File: config.mk
export PLATFORM = ihp-sg13g2
export DESIGN_NAME = alu_muldiv_sequencer
export DESIGN_NICKNAME = d
export VERILOG_FILES = /design/src/rtl/alu_muldiv_sequencer.sv
export SDC_FILE = /design/constraint.sdc
export NUM_CORES = 1
export LEC_CHECK = 0
export BUFFER_PORTS_ARGS = -buffer_cell sg13g2_buf_1
export CORE_ASPECT_RATIO = 0.8
export CORE_MARGIN = 20
export CORE_UTILIZATION = 30
export CTS_CLUSTER_DIAMETER = 50
export DETAILED_ROUTE_END_ITERATION = 12
export GPL_ROUTABILITY_DRIVEN = 1
export PLACE_DENSITY = 0.57
export SYNTH_ARGS = -nofsm -noshare
export SYNTH_HDL_FRONTEND = slang
export SYNTH_SLANG_ARGS = --single-unit
File: constraint.sdc
create_clock -name clk -period 1.4 [get_ports clk]
set_clock_uncertainty 0.1 [all_clocks]
set_input_delay 0 -clock clk [delete_from_list [all_inputs] [get_ports clk]]
set_output_delay 0 -clock clk [all_outputs]
set_load 0.005 [all_outputs]
File: src/rtl/alu_muldiv_sequencer.sv
// Multi-cycle unsigned multiply/divide controller that borrows the execute-stage ALU:
// shift-and-add multiply (32 ADD cycles) and restoring divide (32 SLT/SUB pairs).
module alu_muldiv_sequencer #(
    parameter int               WIDTH   = 32,
    parameter logic [WIDTH-1:0] DZ_QUOT = '1
) (
    input  logic             clk,
    input  logic             rst_n,
    input  logic             start,
    input  logic             op,
    input  logic [WIDTH-1:0] opa,
    input  logic [WIDTH-1:0] opb,
    output logic             busy,
    output logic             done,
    output logic [WIDTH-1:0] result_lo,
    output logic [WIDTH-1:0] result_hi,
    output logic             div_zero,
    output logic [3:0]       alu_cnt,
    output logic [WIDTH-1:0] alu_in1,
    output logic [WIDTH-1:0] alu_in2,
    output logic [WIDTH-1:0] alu_in3,
    output logic [4:0]       alu_shamt,
    input  logic [WIDTH-1:0] alu_result
);

    localparam logic [2:0] S_IDLE    = 3'd0;
    localparam logic [2:0] S_MUL     = 3'd1;
    localparam logic [2:0] S_DIV_CMP = 3'd2;
    localparam logic [2:0] S_DIV_SUB = 3'd3;
    localparam logic [2:0] S_DONE    = 3'd4;

    localparam logic [3:0] ALU_ADD = 4'b0000;
    localparam logic [3:0] ALU_SUB = 4'b0001;
    localparam logic [3:0] ALU_SLT = 4'b0111;

    localparam logic [4:0] LAST_CNT = 5'(WIDTH - 1);

    logic [2:0]       state_reg;
    logic [4:0]       cnt_reg;
    logic [WIDTH-1:0] acc_reg, mc_reg, mp_reg;
    logic [WIDTH-1:0] rem_reg, dvd_reg, q_reg, dvs_reg;
    logic             lt_reg;

    logic [WIDTH-1:0] shifted_rem;
    logic [WIDTH-1:0] q_next;
    logic [WIDTH-1:0] rem_next;

    // Shift the next dividend bit into the partial remainder; rem_reg's MSB is the carry out.
    assign shifted_rem = {rem_reg[WIDTH-2:0], dvd_reg[WIDTH-1]};
    assign q_next      = {q_reg[WIDTH-2:0], ~lt_reg};
    assign rem_next    = lt_reg ? rem_reg : alu_result;

    assign busy      = (state_reg == S_MUL) || (state_reg == S_DIV_CMP) || (state_reg == S_DIV_SUB);
    assign done      = (state_reg == S_DONE);
    assign alu_in3   = '0;
    assign alu_shamt = '0;

    always_comb begin
        alu_cnt = ALU_ADD;
        alu_in1 = '0;
        alu_in2 = '0;
        case (state_reg)
            S_MUL: begin
                alu_cnt = ALU_ADD;
                alu_in1 = acc_reg;
                alu_in2 = mp_reg[0] ? mc_reg : '0;
            end
            S_DIV_CMP: begin
                alu_cnt = ALU_SLT;
                alu_in1 = shifted_rem;
                alu_in2 = dvs_reg;
            end
            S_DIV_SUB: begin
                alu_cnt = ALU_SUB;
                alu_in1 = rem_reg;
                alu_in2 = dvs_reg;
            end
            default: ;
        endcase
    end

    always_ff @(posedge clk or negedge rst_n) begin
        if (!rst_n) begin
            state_reg <= S_IDLE;
            cnt_reg   <= '0;
            acc_reg   <= '0;
            mc_reg    <= '0;
            mp_reg    <= '0;
            rem_reg   <= '0;
            dvd_reg   <= '0;
            q_reg     <= '0;
            dvs_reg   <= '0;
            lt_reg    <= 1'b0;
            result_lo <= '0;
            result_hi <= '0;
            div_zero  <= 1'b0;
        end else begin
            case (state_reg)
                S_IDLE: begin
                    if (start) begin
                        cnt_reg   <= '0;
                        result_lo <= '0;
                        result_hi <= '0;
                        div_zero  <= 1'b0;
                        if (!op) begin
                            acc_reg   <= '0;
                            mc_reg    <= opa;
                            mp_reg    <= opb;
                            state_reg <= S_MUL;
                        end else if (opb != '0) begin
                            rem_reg   <= '0;
                            dvd_reg   <= opa;
                            q_reg     <= '0;
                            dvs_reg   <= opb;
                            state_reg <= S_DIV_CMP;
                        end else begin
                            result_lo <= DZ_QUOT;
                            result_hi <= opa;
                            div_zero  <= 1'b1;
                            state_reg <= S_DONE;
                        end
                    end
                end
                S_MUL: begin
                    acc_reg <= alu_result;
                    mc_reg  <= mc_reg << 1;
                    mp_reg  <= mp_reg >> 1;
                    cnt_reg <= cnt_reg + 5'd1;
                    if (cnt_reg == LAST_CNT) begin
                        result_lo <= alu_result;
                        state_reg <= S_DONE;
                    end
                end
                S_DIV_CMP: begin
                    // A carried-out bit means the true partial remainder exceeds any divisor.
                    lt_reg    <= ~rem_reg[WIDTH-1] & alu_result[0];
                    rem_reg   <= shifted_rem;
                    dvd_reg   <= dvd_reg << 1;
                    state_reg <= S_DIV_SUB;
                end
                S_DIV_SUB: begin
                    rem_reg <= rem_next;
                    q_reg   <= q_next;
                    cnt_reg <= cnt_reg + 5'd1;
                    if (cnt_reg == LAST_CNT) begin
                        result_lo <= q_next;
                        result_hi <= rem_next;
                        state_reg <= S_DONE;
                    end else begin
                        state_reg <= S_DIV_CMP;
                    end
                end
                S_DONE: begin
                    state_reg <= S_IDLE;
                end
                default: begin
                    state_reg <= S_IDLE;
                end
            endcase
        end
    end

endmodule
==> results of run 1 <==
## cell type report
type                    instances  area [sq um]  share of cell area (%)
flip-flops and latches        297         14600                    39.1
inverters                     166           905                    2.43
tie cells                      38           276                   0.741
repair buffers                697          8440                    22.7
clock buffers                  66          2840                    7.63
multi-input cells             954         10100                    27.1
clock inverters                20           132                   0.356
## cells by family after synthesis
group	after synthesis	share of synthesized area, %
simple gates	326	9.85
flops	297	53.8
other cells	1	0.0268
xor+xnor	1	0.0536
compound gates	514	19.3
mux	113	7.58
buf+inv	334	9.46
## cells in the mapped netlist
library cell	instances
a21oi_1	169
nor4_1	8
nand2b_1	3
nand3_1	6
a22oi_1	164
buf_8	16
nor2b_1	36
nand2_1	113
buf_1	94
buf_2	45
nand4_1	1
nand2_2	1
nor3_2	1
inv_1	166
or3_1	1
a21o_1	67
a21oi_2	2
mux2_1	113
nor2_1	75
buf_4	13
dfrbpq_1	297
and3_2	1
xnor2_1	1
and2_1	75
and4_1	3
nor3_1	2
tielo	1
o21ai_1	112
## power by group through the flow
stage          registers [mW]  logic (mW)  clock network (mW)
2_1_floorplan            17.0        5.95                   0
3_3_place_gp             17.4        10.2                   0
3_5_place_dp             17.4        10.4                   0
4_1_cts                  17.4        11.1                9.58
5_1_grt                  17.6        12.8                9.91
6_report                 17.4        11.7                9.51
## final timing paths
kind                              startpoint  cells after the start  slack [ps]           end
worst max-delay path            state_reg[2]                      9         -90   alu_in2[10]
min in group asynchronous              rst_n                      2         400    mc_reg[26]
worst min-delay path                 opb[21]                      6         170  state_reg[2]
worst max register to register  state_reg[1]                     10         -10    mp_reg[31]
worst min register to register    mp_reg[22]                      2         180    mp_reg[22]
max in group asynchronous              rst_n                      6         140  state_reg[2]
## repair_timing
item,CTS,global route
gates resized for setup,89,79
pin swaps,28,44
setup endpoints to repair,168,249
hold endpoints to repair,238,0
hold buffers,99,0
setup buffers,19,16
## metal layers
layer   GRT usage [%]  vias to the layer above
Metal1              -                     6860
Metal2           19.8                     6129
Metal3           11.8                      222
Metal4          0.203                        3
Metal5              0                        -
## metrics by stage
| stage | setup slack [ps] | cells | instance area (sq um) | utilization [%] | total power [mW] |
|---|---|---|---|---|---|
| final | -85.2 | 2238 | 37200 | 41.9 | 38.6 |
| after CTS | -92.7 | 2223 | 36500 | 41.1 | 38.0 |
| after global routing | -197 | 2238 | 37200 | 41.9 | 40.4 |
| after floorplan | 23.6 | 1623 | 27300 | - | 23.0 |
| after detailed placement | -262 | 2020 | 31400 | 35.4 | 27.8 |
| after global placement | -268 | 2019 | 31400 | 35.4 | 27.6 |
## critical path, cell delays in order (launching register included)
cell	delay, ps
dfrbpq_2	200
buf_8	80
nor2_2	60
and2_2	140
buf_16	90
and2_2	150
buf_4	150
a22oi_1	110
inv_1	50
buf_1	80
==> flow_metrics.env, run 1 <==
export IMPL_status="finished, violations left"
export IMPL_violations="negative setup slack"
export IMPL_crit_path_start_kind="flop"
export IMPL_synth_area_leader_cell="dfrbpq_1"
export IMPL_avgSynthCellArea_sq_um=17.1
export IMPL_clock_latency_ps=280
export IMPL_wl_per_cell_um=31.5
export IMPL_antenna_violating_nets_post_route=0
export IMPL_routedLengthmetal2_um=39900
export IMPL_syn2layout_area_growth_pct=37.6
export IMPL_hold_viol_final=0
export IMPL_clock_path_buffers=3
export IMPL_overflow=0
export IMPL_antenna_found_initial=0
export IMPL_die_area_sq_um=116000
export IMPL_n_tap_cell=0
export IMPL_dr_wl_metal4_um=1620
export IMPL_placeableCoreArea_sq_um=88800
export IMPL_fill_cells=5366
export IMPL_path_max_fanout=8
export IMPL_p_leak_nw=3530
export IMPL_drc_errors=0
export IMPL_vdd_drop_max_v=0.0193
export IMPL_dieWidth_um=376
export IMPL_maxCapViolations=0
export IMPL_syn_inst=1586
export IMPL_wl_metal3_um=29000
export IMPL_grt_pass1_vias=14059
export IMPL_vias_per_cell=5.90
export IMPL_slew_viol_final=0
export IMPL_mostFrequentLayoutCell="buf_1"
export IMPL_wl_um=70600
export IMPL_final_nets=2309
export IMPL_pwr_share_comb_pct=30.3
export IMPL_setup_slack_ps=-85.2
export IMPL_p_sw_mw=9.63
export IMPL_cp_required_ps=1300
export IMPL_htree_levels=3
export IMPL_post_route_period_util_pct=106
export IMPL_clk_pin_slew_worst_paths_ps=20
export IMPL_dieHeight_um=309
export IMPL_ys_seq_area_share_pct=53.8
export IMPL_hp_class="input port to flop"
export IMPL_gp_congestion=0.499
export IMPL_drv_fanout=0
export IMPL_initial_core_util_pct=30.5
export IMPL_layout_common_cells="buf_1 (354), dfrbpq_1 (295), inv_1 (176)"
export IMPL_tightest_slew_ps=314
export IMPL_cts_buffers=55
export IMPL_holdWs_ps=171
export IMPL_dp_hpwl_um=55800
export IMPL_finalSetupTns_ps=-1120
export IMPL_port_buffers=233
export IMPL_synth_top_cell_area_share_pct=53.8
export IMPL_critPathArrivalTime_ps=1390
export IMPL_p_int_mw=28.9
export IMPL_endpoint_kind="output pin"
export IMPL_synth_area_top_cells="dfrbpq_1 (54%), mux2_1 (7.6%), a22oi_1 (6.6%)"
export IMPL_ys_types=28
export IMPL_grt_pass1_wl_um=104000
export IMPL_cts_tree="built"
export IMPL_vias=13214
export IMPL_p_clk_share_pct=24.6
export IMPL_finalCriticalPeriod_ps=1490
export IMPL_syn_cell_area_sq_um=27100
export IMPL_root_buffer="buf_16"
export IMPL_top_layer="Metal5"
export IMPL_path_class="flop to output pin"
export IMPL_clock_sinks=297
export IMPL_grt_start_max_net_pins=9
export IMPL_switching_share_pct=25.0
export IMPL_dr_pass1_iters=4
export IMPL_slew_headroom_pct=87.5
export IMPL_ys_ff_latch=297
export IMPL_yosysWarnings=1
export IMPL_grtUsageTotal_pct=7.72
export IMPL_power_density_nw_per_um2=1040
export IMPL_grt_setup_unrepaired="true"
export IMPL_diodes=0
export IMPL_rows=70
export IMPL_setup_violations_final=31
export IMPL_fmax_ghz=0.673
export IMPL_first_iter_violations=627
export IMPL_p_seq_share_pct=45.0
export IMPL_io_pins=272
export IMPL_drive_above_1_share_pct=16.3
(Power assumes the default switching activity.)
==> inputs of run 2 (changes only) <==
- ABC_AREA: default -> 1
==> flow_metrics.env, run 2 <==
export IMPL_htree_levels=3
export IMPL_slew_viol_final=0
export IMPL_dieHeight_um=313
export IMPL_avgSynthCellArea_sq_um=15.0
export IMPL_initial_core_util_pct=30.5
export IMPL_hold_viol_final=0
export IMPL_ys_top_cells_by_count="nand2_1 (475), dfrbpq_1 (297), o21ai_1 (183), nor2_1 (180), inv_1 (165)"
export IMPL_setup_slack_ps=-95.9
export IMPL_grt_busiest_layer="Metal2"
export IMPL_clock_sinks=297
export IMPL_grtUsagemetal2_pct=19.8
export IMPL_grtUsageTotal_pct=7.85
export IMPL_syn_cell_area_sq_um=27900
export IMPL_status="finished, violations left"
export IMPL_violations="negative setup slack"
export IMPL_maxCapViolations=0
export IMPL_power_density_nw_per_um2=1120
export IMPL_ys_seq_area_share_pct=52.1
export IMPL_cts_tree="built"
export IMPL_hp_class="input port to flop"
export IMPL_io_pins=272
export IMPL_setup_violations_final=157
export IMPL_dieWidth_um=381
export IMPL_p_leak_nw=3570
export IMPL_worstHoldStart="op"
export IMPL_ys_types=25
export IMPL_drv_fanout=0
export IMPL_clock_path_buffers=3
export IMPL_fmax_ghz=0.669
export IMPL_cp_required_ps=1460
export IMPL_drive_above_1_share_pct=19.2
export IMPL_synth_area_top_cells="dfrbpq_1 (52%), nand2_1 (12%), o21ai_1 (5.9%)"
export IMPL_clock_latency_ps=290
export IMPL_synth_area_leader_cell="dfrbpq_1"
export IMPL_mostFrequentLayoutCell="buf_1"
export IMPL_dominantRegCellSynth="dfrbpq_1"
export IMPL_diodes=0
export IMPL_final_nets=2648
export IMPL_post_route_period_util_pct=107
export IMPL_syn_inst=1867
export IMPL_dp_hpwl_um=57800
export IMPL_place_ws_ps=-130
export IMPL_grt_setup_unrepaired="true"
export IMPL_slew_headroom_pct=90.2
export IMPL_yosysMostFrequentCell="nand2_1"
export IMPL_grt_pass1_vias=15226
export IMPL_cts_buffers=60
export IMPL_wl_per_cell_um=28.6
export IMPL_power_mw=44.5
export IMPL_clk_pin_slew_worst_paths_ps=20
export IMPL_vdd_drop_max_v=0.0282
export IMPL_wl_um=73900
export IMPL_finalCriticalPeriod_ps=1500
export IMPL_path_class="flop to flop"
export IMPL_drc_errors=0
export IMPL_endpoint_kind="flop"
export IMPL_path_max_fanout=8
export IMPL_antenna_violating_nets_post_route=0
export IMPL_gp_congestion=0.514
export IMPL_metal4_usage_pct=0.235
export IMPL_placeableCoreArea_sq_um=91500
export IMPL_die_area_sq_um=119000
export IMPL_ys_ff_latch=297
export IMPL_overflow=0
export IMPL_grt_pass1_wl_um=110000
export IMPL_grt_start_max_net_pins=9
export IMPL_antenna_found_initial=0
export IMPL_crit_path_start_kind="flop"
export IMPL_port_buffers=233
export IMPL_vias_per_cell=5.66
export IMPL_first_iter_violations=667
export IMPL_reg2reg_from="state_reg[0]"
export IMPL_yosysWarnings=1
export IMPL_tightest_slew_ps=246
export IMPL_syn2layout_area_growth_pct=41.8
export IMPL_rows=71
export IMPL_root_buffer="buf_16"
export IMPL_critPathArrivalTime_ps=1550
export IMPL_synth_top_cell_area_share_pct=52.1
export IMPL_layout_common_cells="buf_1 (396), nand2_1 (364), dfrbpq_1 (294)"
export IMPL_dr_pass1_iters=4
export IMPL_metal3_usage_pct=12.1
export IMPL_holdWs_ps=53.8
export IMPL_vias=14658
export IMPL_crit_path_start="state_reg[0]"
export IMPL_n_tap_cell=0
## run 2: changes by cell type after synthesis, moves of 24 or more
cell     before  now
a21o_1       67    1
a21oi_1     169  100
a22oi_1     164   68
and2_1       75    0
buf_1        94   70
mux2_1      113   30
nand2_1     113  475
nand3_1       6  102
nand4_1       1   31
nor2_1       75  180
o21ai_1     112  183
## run 2: logic make-up (layout without fill, tap and decap cells)
group                  after synthesis  in the layout  synth area share, %
other                                1             38               0.0260
AND/OR/NAND/NOR                    855            855                 23.8
multiplexers                        30             30                 1.95
buffers and inverters              332           1016                 10.2
AO/OA/AOI/OAI                      352            352                 11.9
flip-flops                         297            297                 52.1
## run 2: layout make-up
type	instances	area [sq um]
Timing Repair Buffer	744	9250
Clock buffer	81	3410
Sequential cell	297	14600
Fill cell	5544	51900
Multi-Input combinational cell	1237	11000
Tie cell	38	276
Clock inverter	21	160
Inverter	170	947
## run 2: path summary, 6_finish.rpt
check,end,slack [ps],cells past startpoint
worst max register to register,mc_reg[28],-100,12
worst max-delay path,mc_reg[28],-100,12
min in group asynchronous,mp_reg[5],310,3
worst min-delay path,state_reg[0],50,4
worst min register to register,q_reg[16],190,2
max in group asynchronous,result_hi[22],350,5
## run 2: report_power, final
part / total (mW) / internal [mW] / switching [mW]
Combinational: 14.8 / 7.70 / 7.08
Sequential: 18.6 / 17.1 / 1.49
Clock: 11.1 / 7.85 / 3.24
Total: 44.5 / 32.7 / 11.8
## run 2: metal layers
| metal | up-vias | wire, um |
|---|---|---|
| Metal5 | - | 0 |
| Metal4 | 0 | 2120 |
| Metal3 | 296 | 30700 |
| Metal2 | 6718 | 41100 |
| Metal1 | 7644 | - |
## run 2: critical path: stages (launching register included)
cell,delay [ps]
dfrbpq_2,190
inv_4,30
nor2_2,80
inv_2,40
nor2_2,90
buf_1,110
inv_2,40
a22oi_1,100
buf_2,130
buf_8,110
buf_8,90
buf_8,90
mux2_1,170
## run 2: what timing repair did
item                                    4_1_cts  5_1_grt
pin swaps                                    47       48
hold endpoints to repair                    244        2
resized for setup                           268      116
setup buffers                                70       45
hold buffers                                 98        1
endpoints found under the setup margin      209      348
## run 2: metrics by stage
stage                     cells  setup TNS, ps  instance area [sq um]  util [%]
after CTS                  2575          -6210                  38800      42.4
final                      2588          -4180                  39600      43.3
after detailed placement   2310         -15950                  31600      34.5
after global routing       2588         -34050                  39600      43.3
after floorplan            1904              0                  28200         -
after global placement     2310          -9770                  31600      34.5
==> inputs of run 3 (changes only) <==
- PLACE_DENSITY: 0.57 -> default
==> flow_metrics.env, run 3 (synthesis results as in run 2) <==
export IMPL_reg2reg_from="state_reg[0]"
export IMPL_r2r_end="mc_reg[6]"
export IMPL_path_class="flop to flop"
export IMPL_stdcell_count=2616
export IMPL_wl_um=75300
export IMPL_path_max_fanout=8
export IMPL_place_ws_ps=-119
export IMPL_setup_violations_final=89
export IMPL_clock_latency_ps=280
export IMPL_power_density_nw_per_um2=1150
export IMPL_layout_common_cells="buf_1 (388), nand2_1 (378), dfrbpq_1 (294)"
export IMPL_drv_fanout=0
export IMPL_grtUsageTotal_pct=7.79
export IMPL_initial_core_util_pct=30.5
export IMPL_cp_required_ps=1460
export IMPL_slew_viol_final=0
export IMPL_finalSetupTns_ps=-3230
export IMPL_endpoint_kind="flop"
export IMPL_antenna_violating_nets_post_route=0
export IMPL_ff2ff_path_depth=12
export IMPL_fmax_ghz=0.679
export IMPL_grtUsagemetal2_pct=19.9
export IMPL_setup_slack_ps=-72.8
export IMPL_first_iter_violations=758
export IMPL_htree_levels=3
export IMPL_rows=71
export IMPL_dpl_cell_count=2308
export IMPL_dieWidth_um=381
export IMPL_dieHeight_um=313
export IMPL_finalCriticalPeriod_ps=1470
export IMPL_regToRegSetupSlack_ps=-70
export IMPL_pwr_share_comb_pct=36.0
export IMPL_placeableCoreArea_sq_um=91500
export IMPL_drive_above_1_share_pct=23.1
export IMPL_p_seq_share_pct=39.4
export IMPL_mostFrequentLayoutCell="buf_1"
export IMPL_io_pins=272
export IMPL_clock_path_buffers=3
export IMPL_clock_sinks=297
export IMPL_metal3_usage_pct=11.7
export IMPL_final_util_pct=45.1
export IMPL_cts_tree="built"
export IMPL_port_buffers=233
export IMPL_cts_buffers=62
export IMPL_switching_share_pct=26.5
export IMPL_crit_path_start_kind="flop"
export IMPL_violations="negative setup slack"
export IMPL_diodes=0
export IMPL_hold_viol_final=0
export IMPL_p_clk_share_pct=24.6
export IMPL_dp_hpwl_um=58200
export IMPL_hold_end="dvs_reg[29]"
export IMPL_gp_congestion=0.502
export IMPL_post_route_period_util_pct=105
export IMPL_grt_pass1_wl_um=109000
export IMPL_clk_pin_slew_worst_paths_ps=20
export IMPL_vias_per_cell=5.73
export IMPL_p_leak_nw=3530
export IMPL_critPathArrivalTime_ps=1530
export IMPL_dr_pass1_iters=4
export IMPL_wl_per_cell_um=28.8
export IMPL_power_mw=47.5
export IMPL_n_tap_cell=0
export IMPL_metal4_usage_pct=0.348
export IMPL_final_nets=2681
export IMPL_grt_start_max_net_pins=9
export IMPL_holdPathStages=4
export IMPL_p_int_mw=34.9
export IMPL_syn2layout_area_growth_pct=47.8
export IMPL_grt_pass1_vias=15114
export IMPL_hp_class="input port to flop"
export IMPL_root_buffer="buf_16"
export IMPL_antenna_found_initial=0
export IMPL_overflow=0
export IMPL_worstHoldStart="opb[29]"
export IMPL_tightest_slew_ps=253
export IMPL_grt_setup_unrepaired="true"
export IMPL_slew_headroom_pct=89.9
export IMPL_p_sw_mw=12.6
export IMPL_die_area_sq_um=119000
export IMPL_status="finished, violations left"
export IMPL_vias=14983
export IMPL_drc_errors=0
export IMPL_maxCapViolations=0
export IMPL_vdd_drop_max_v=0.0276
export IMPL_grt_busiest_layer="Metal2"
[run 3: cell types whose count changed in the layout (fill, tap and decap cells not counted), moves of 21 or more]
cell,delta
nor2_2,+48
nor2_1,-48
a21oi_2,+27
buf_2,+21
a21oi_1,-27
buf_16,+31
[run 3: per-stage QoR]
step	hold slack (ps)	instance area [sq um]
4_1_cts	8.77	38700
5_1_grt	47.5	41300
3_5_place_dp	99.6	31500
2_1_floorplan	-2.99	28200
3_3_place_gp	98.8	31500
6_report	62.2	41300
[run 3: area by class of cell]
type | count | area, sq um
fill | 5339 | 50200
sequential | 297 | 14600
multi-input combinational | 1237 | 11300
timing repair buffer | 775 | 10400
clock buffer | 84 | 3660
inverter | 170 | 998
tie | 38 | 276
clock inverter | 15 | 103
[run 3: worst max-delay path, cell delays in order (launching register included)]
cell and delay (ps):
dfrbpq_2 200, inv_4 30, nor2_2 80, inv_2 50, nor2_2 90, buf_2 110, inv_4 40, a22oi_1 90
buf_2 120, buf_16 100, buf_16 90, buf_16 70, mux2_1 150
[run 3: power by group through the flow]
stage / logic (mW) / clock network [mW] / registers, mW
3_5_place_dp: 11.2 / 0 / 18.6
5_1_grt: 18.5 / 12.1 / 19.0
2_1_floorplan: 7.11 / 0 / 18.2
4_1_cts: 13.9 / 11.7 / 18.6
3_3_place_gp: 10.9 / 0 / 18.5
6_report: 17.1 / 11.7 / 18.7
[run 3: worst max path at each step]
stage | cells past startpoint | end | start
detailed placement | 12 | result_hi[11] | opb[31]
floorplan | 10 | mc_reg[14] | state_reg[0]
global route | 10 | alu_in2[10] | state_reg[0]
finish | 12 | mc_reg[6] | state_reg[0]
CTS | 10 | alu_in2[20] | state_reg[0]
global placement | 15 | q_reg[25] | opb[31]
[run 3: per-layer routing]
metal	wire length (um)	share of wire, %
Metal5	0	0
Metal2	42300	56
Metal3	29900	40
Metal4	3020	4.0
[run 3: what timing repair did]
action,in CTS,in global routing
pin swaps,30,76
setup buffers,71,60
gates cloned,0,0
endpoints found under the setup margin,162,351
hold buffers,98,0
gates resized for setup,214,336
endpoints found under the hold margin,233,0
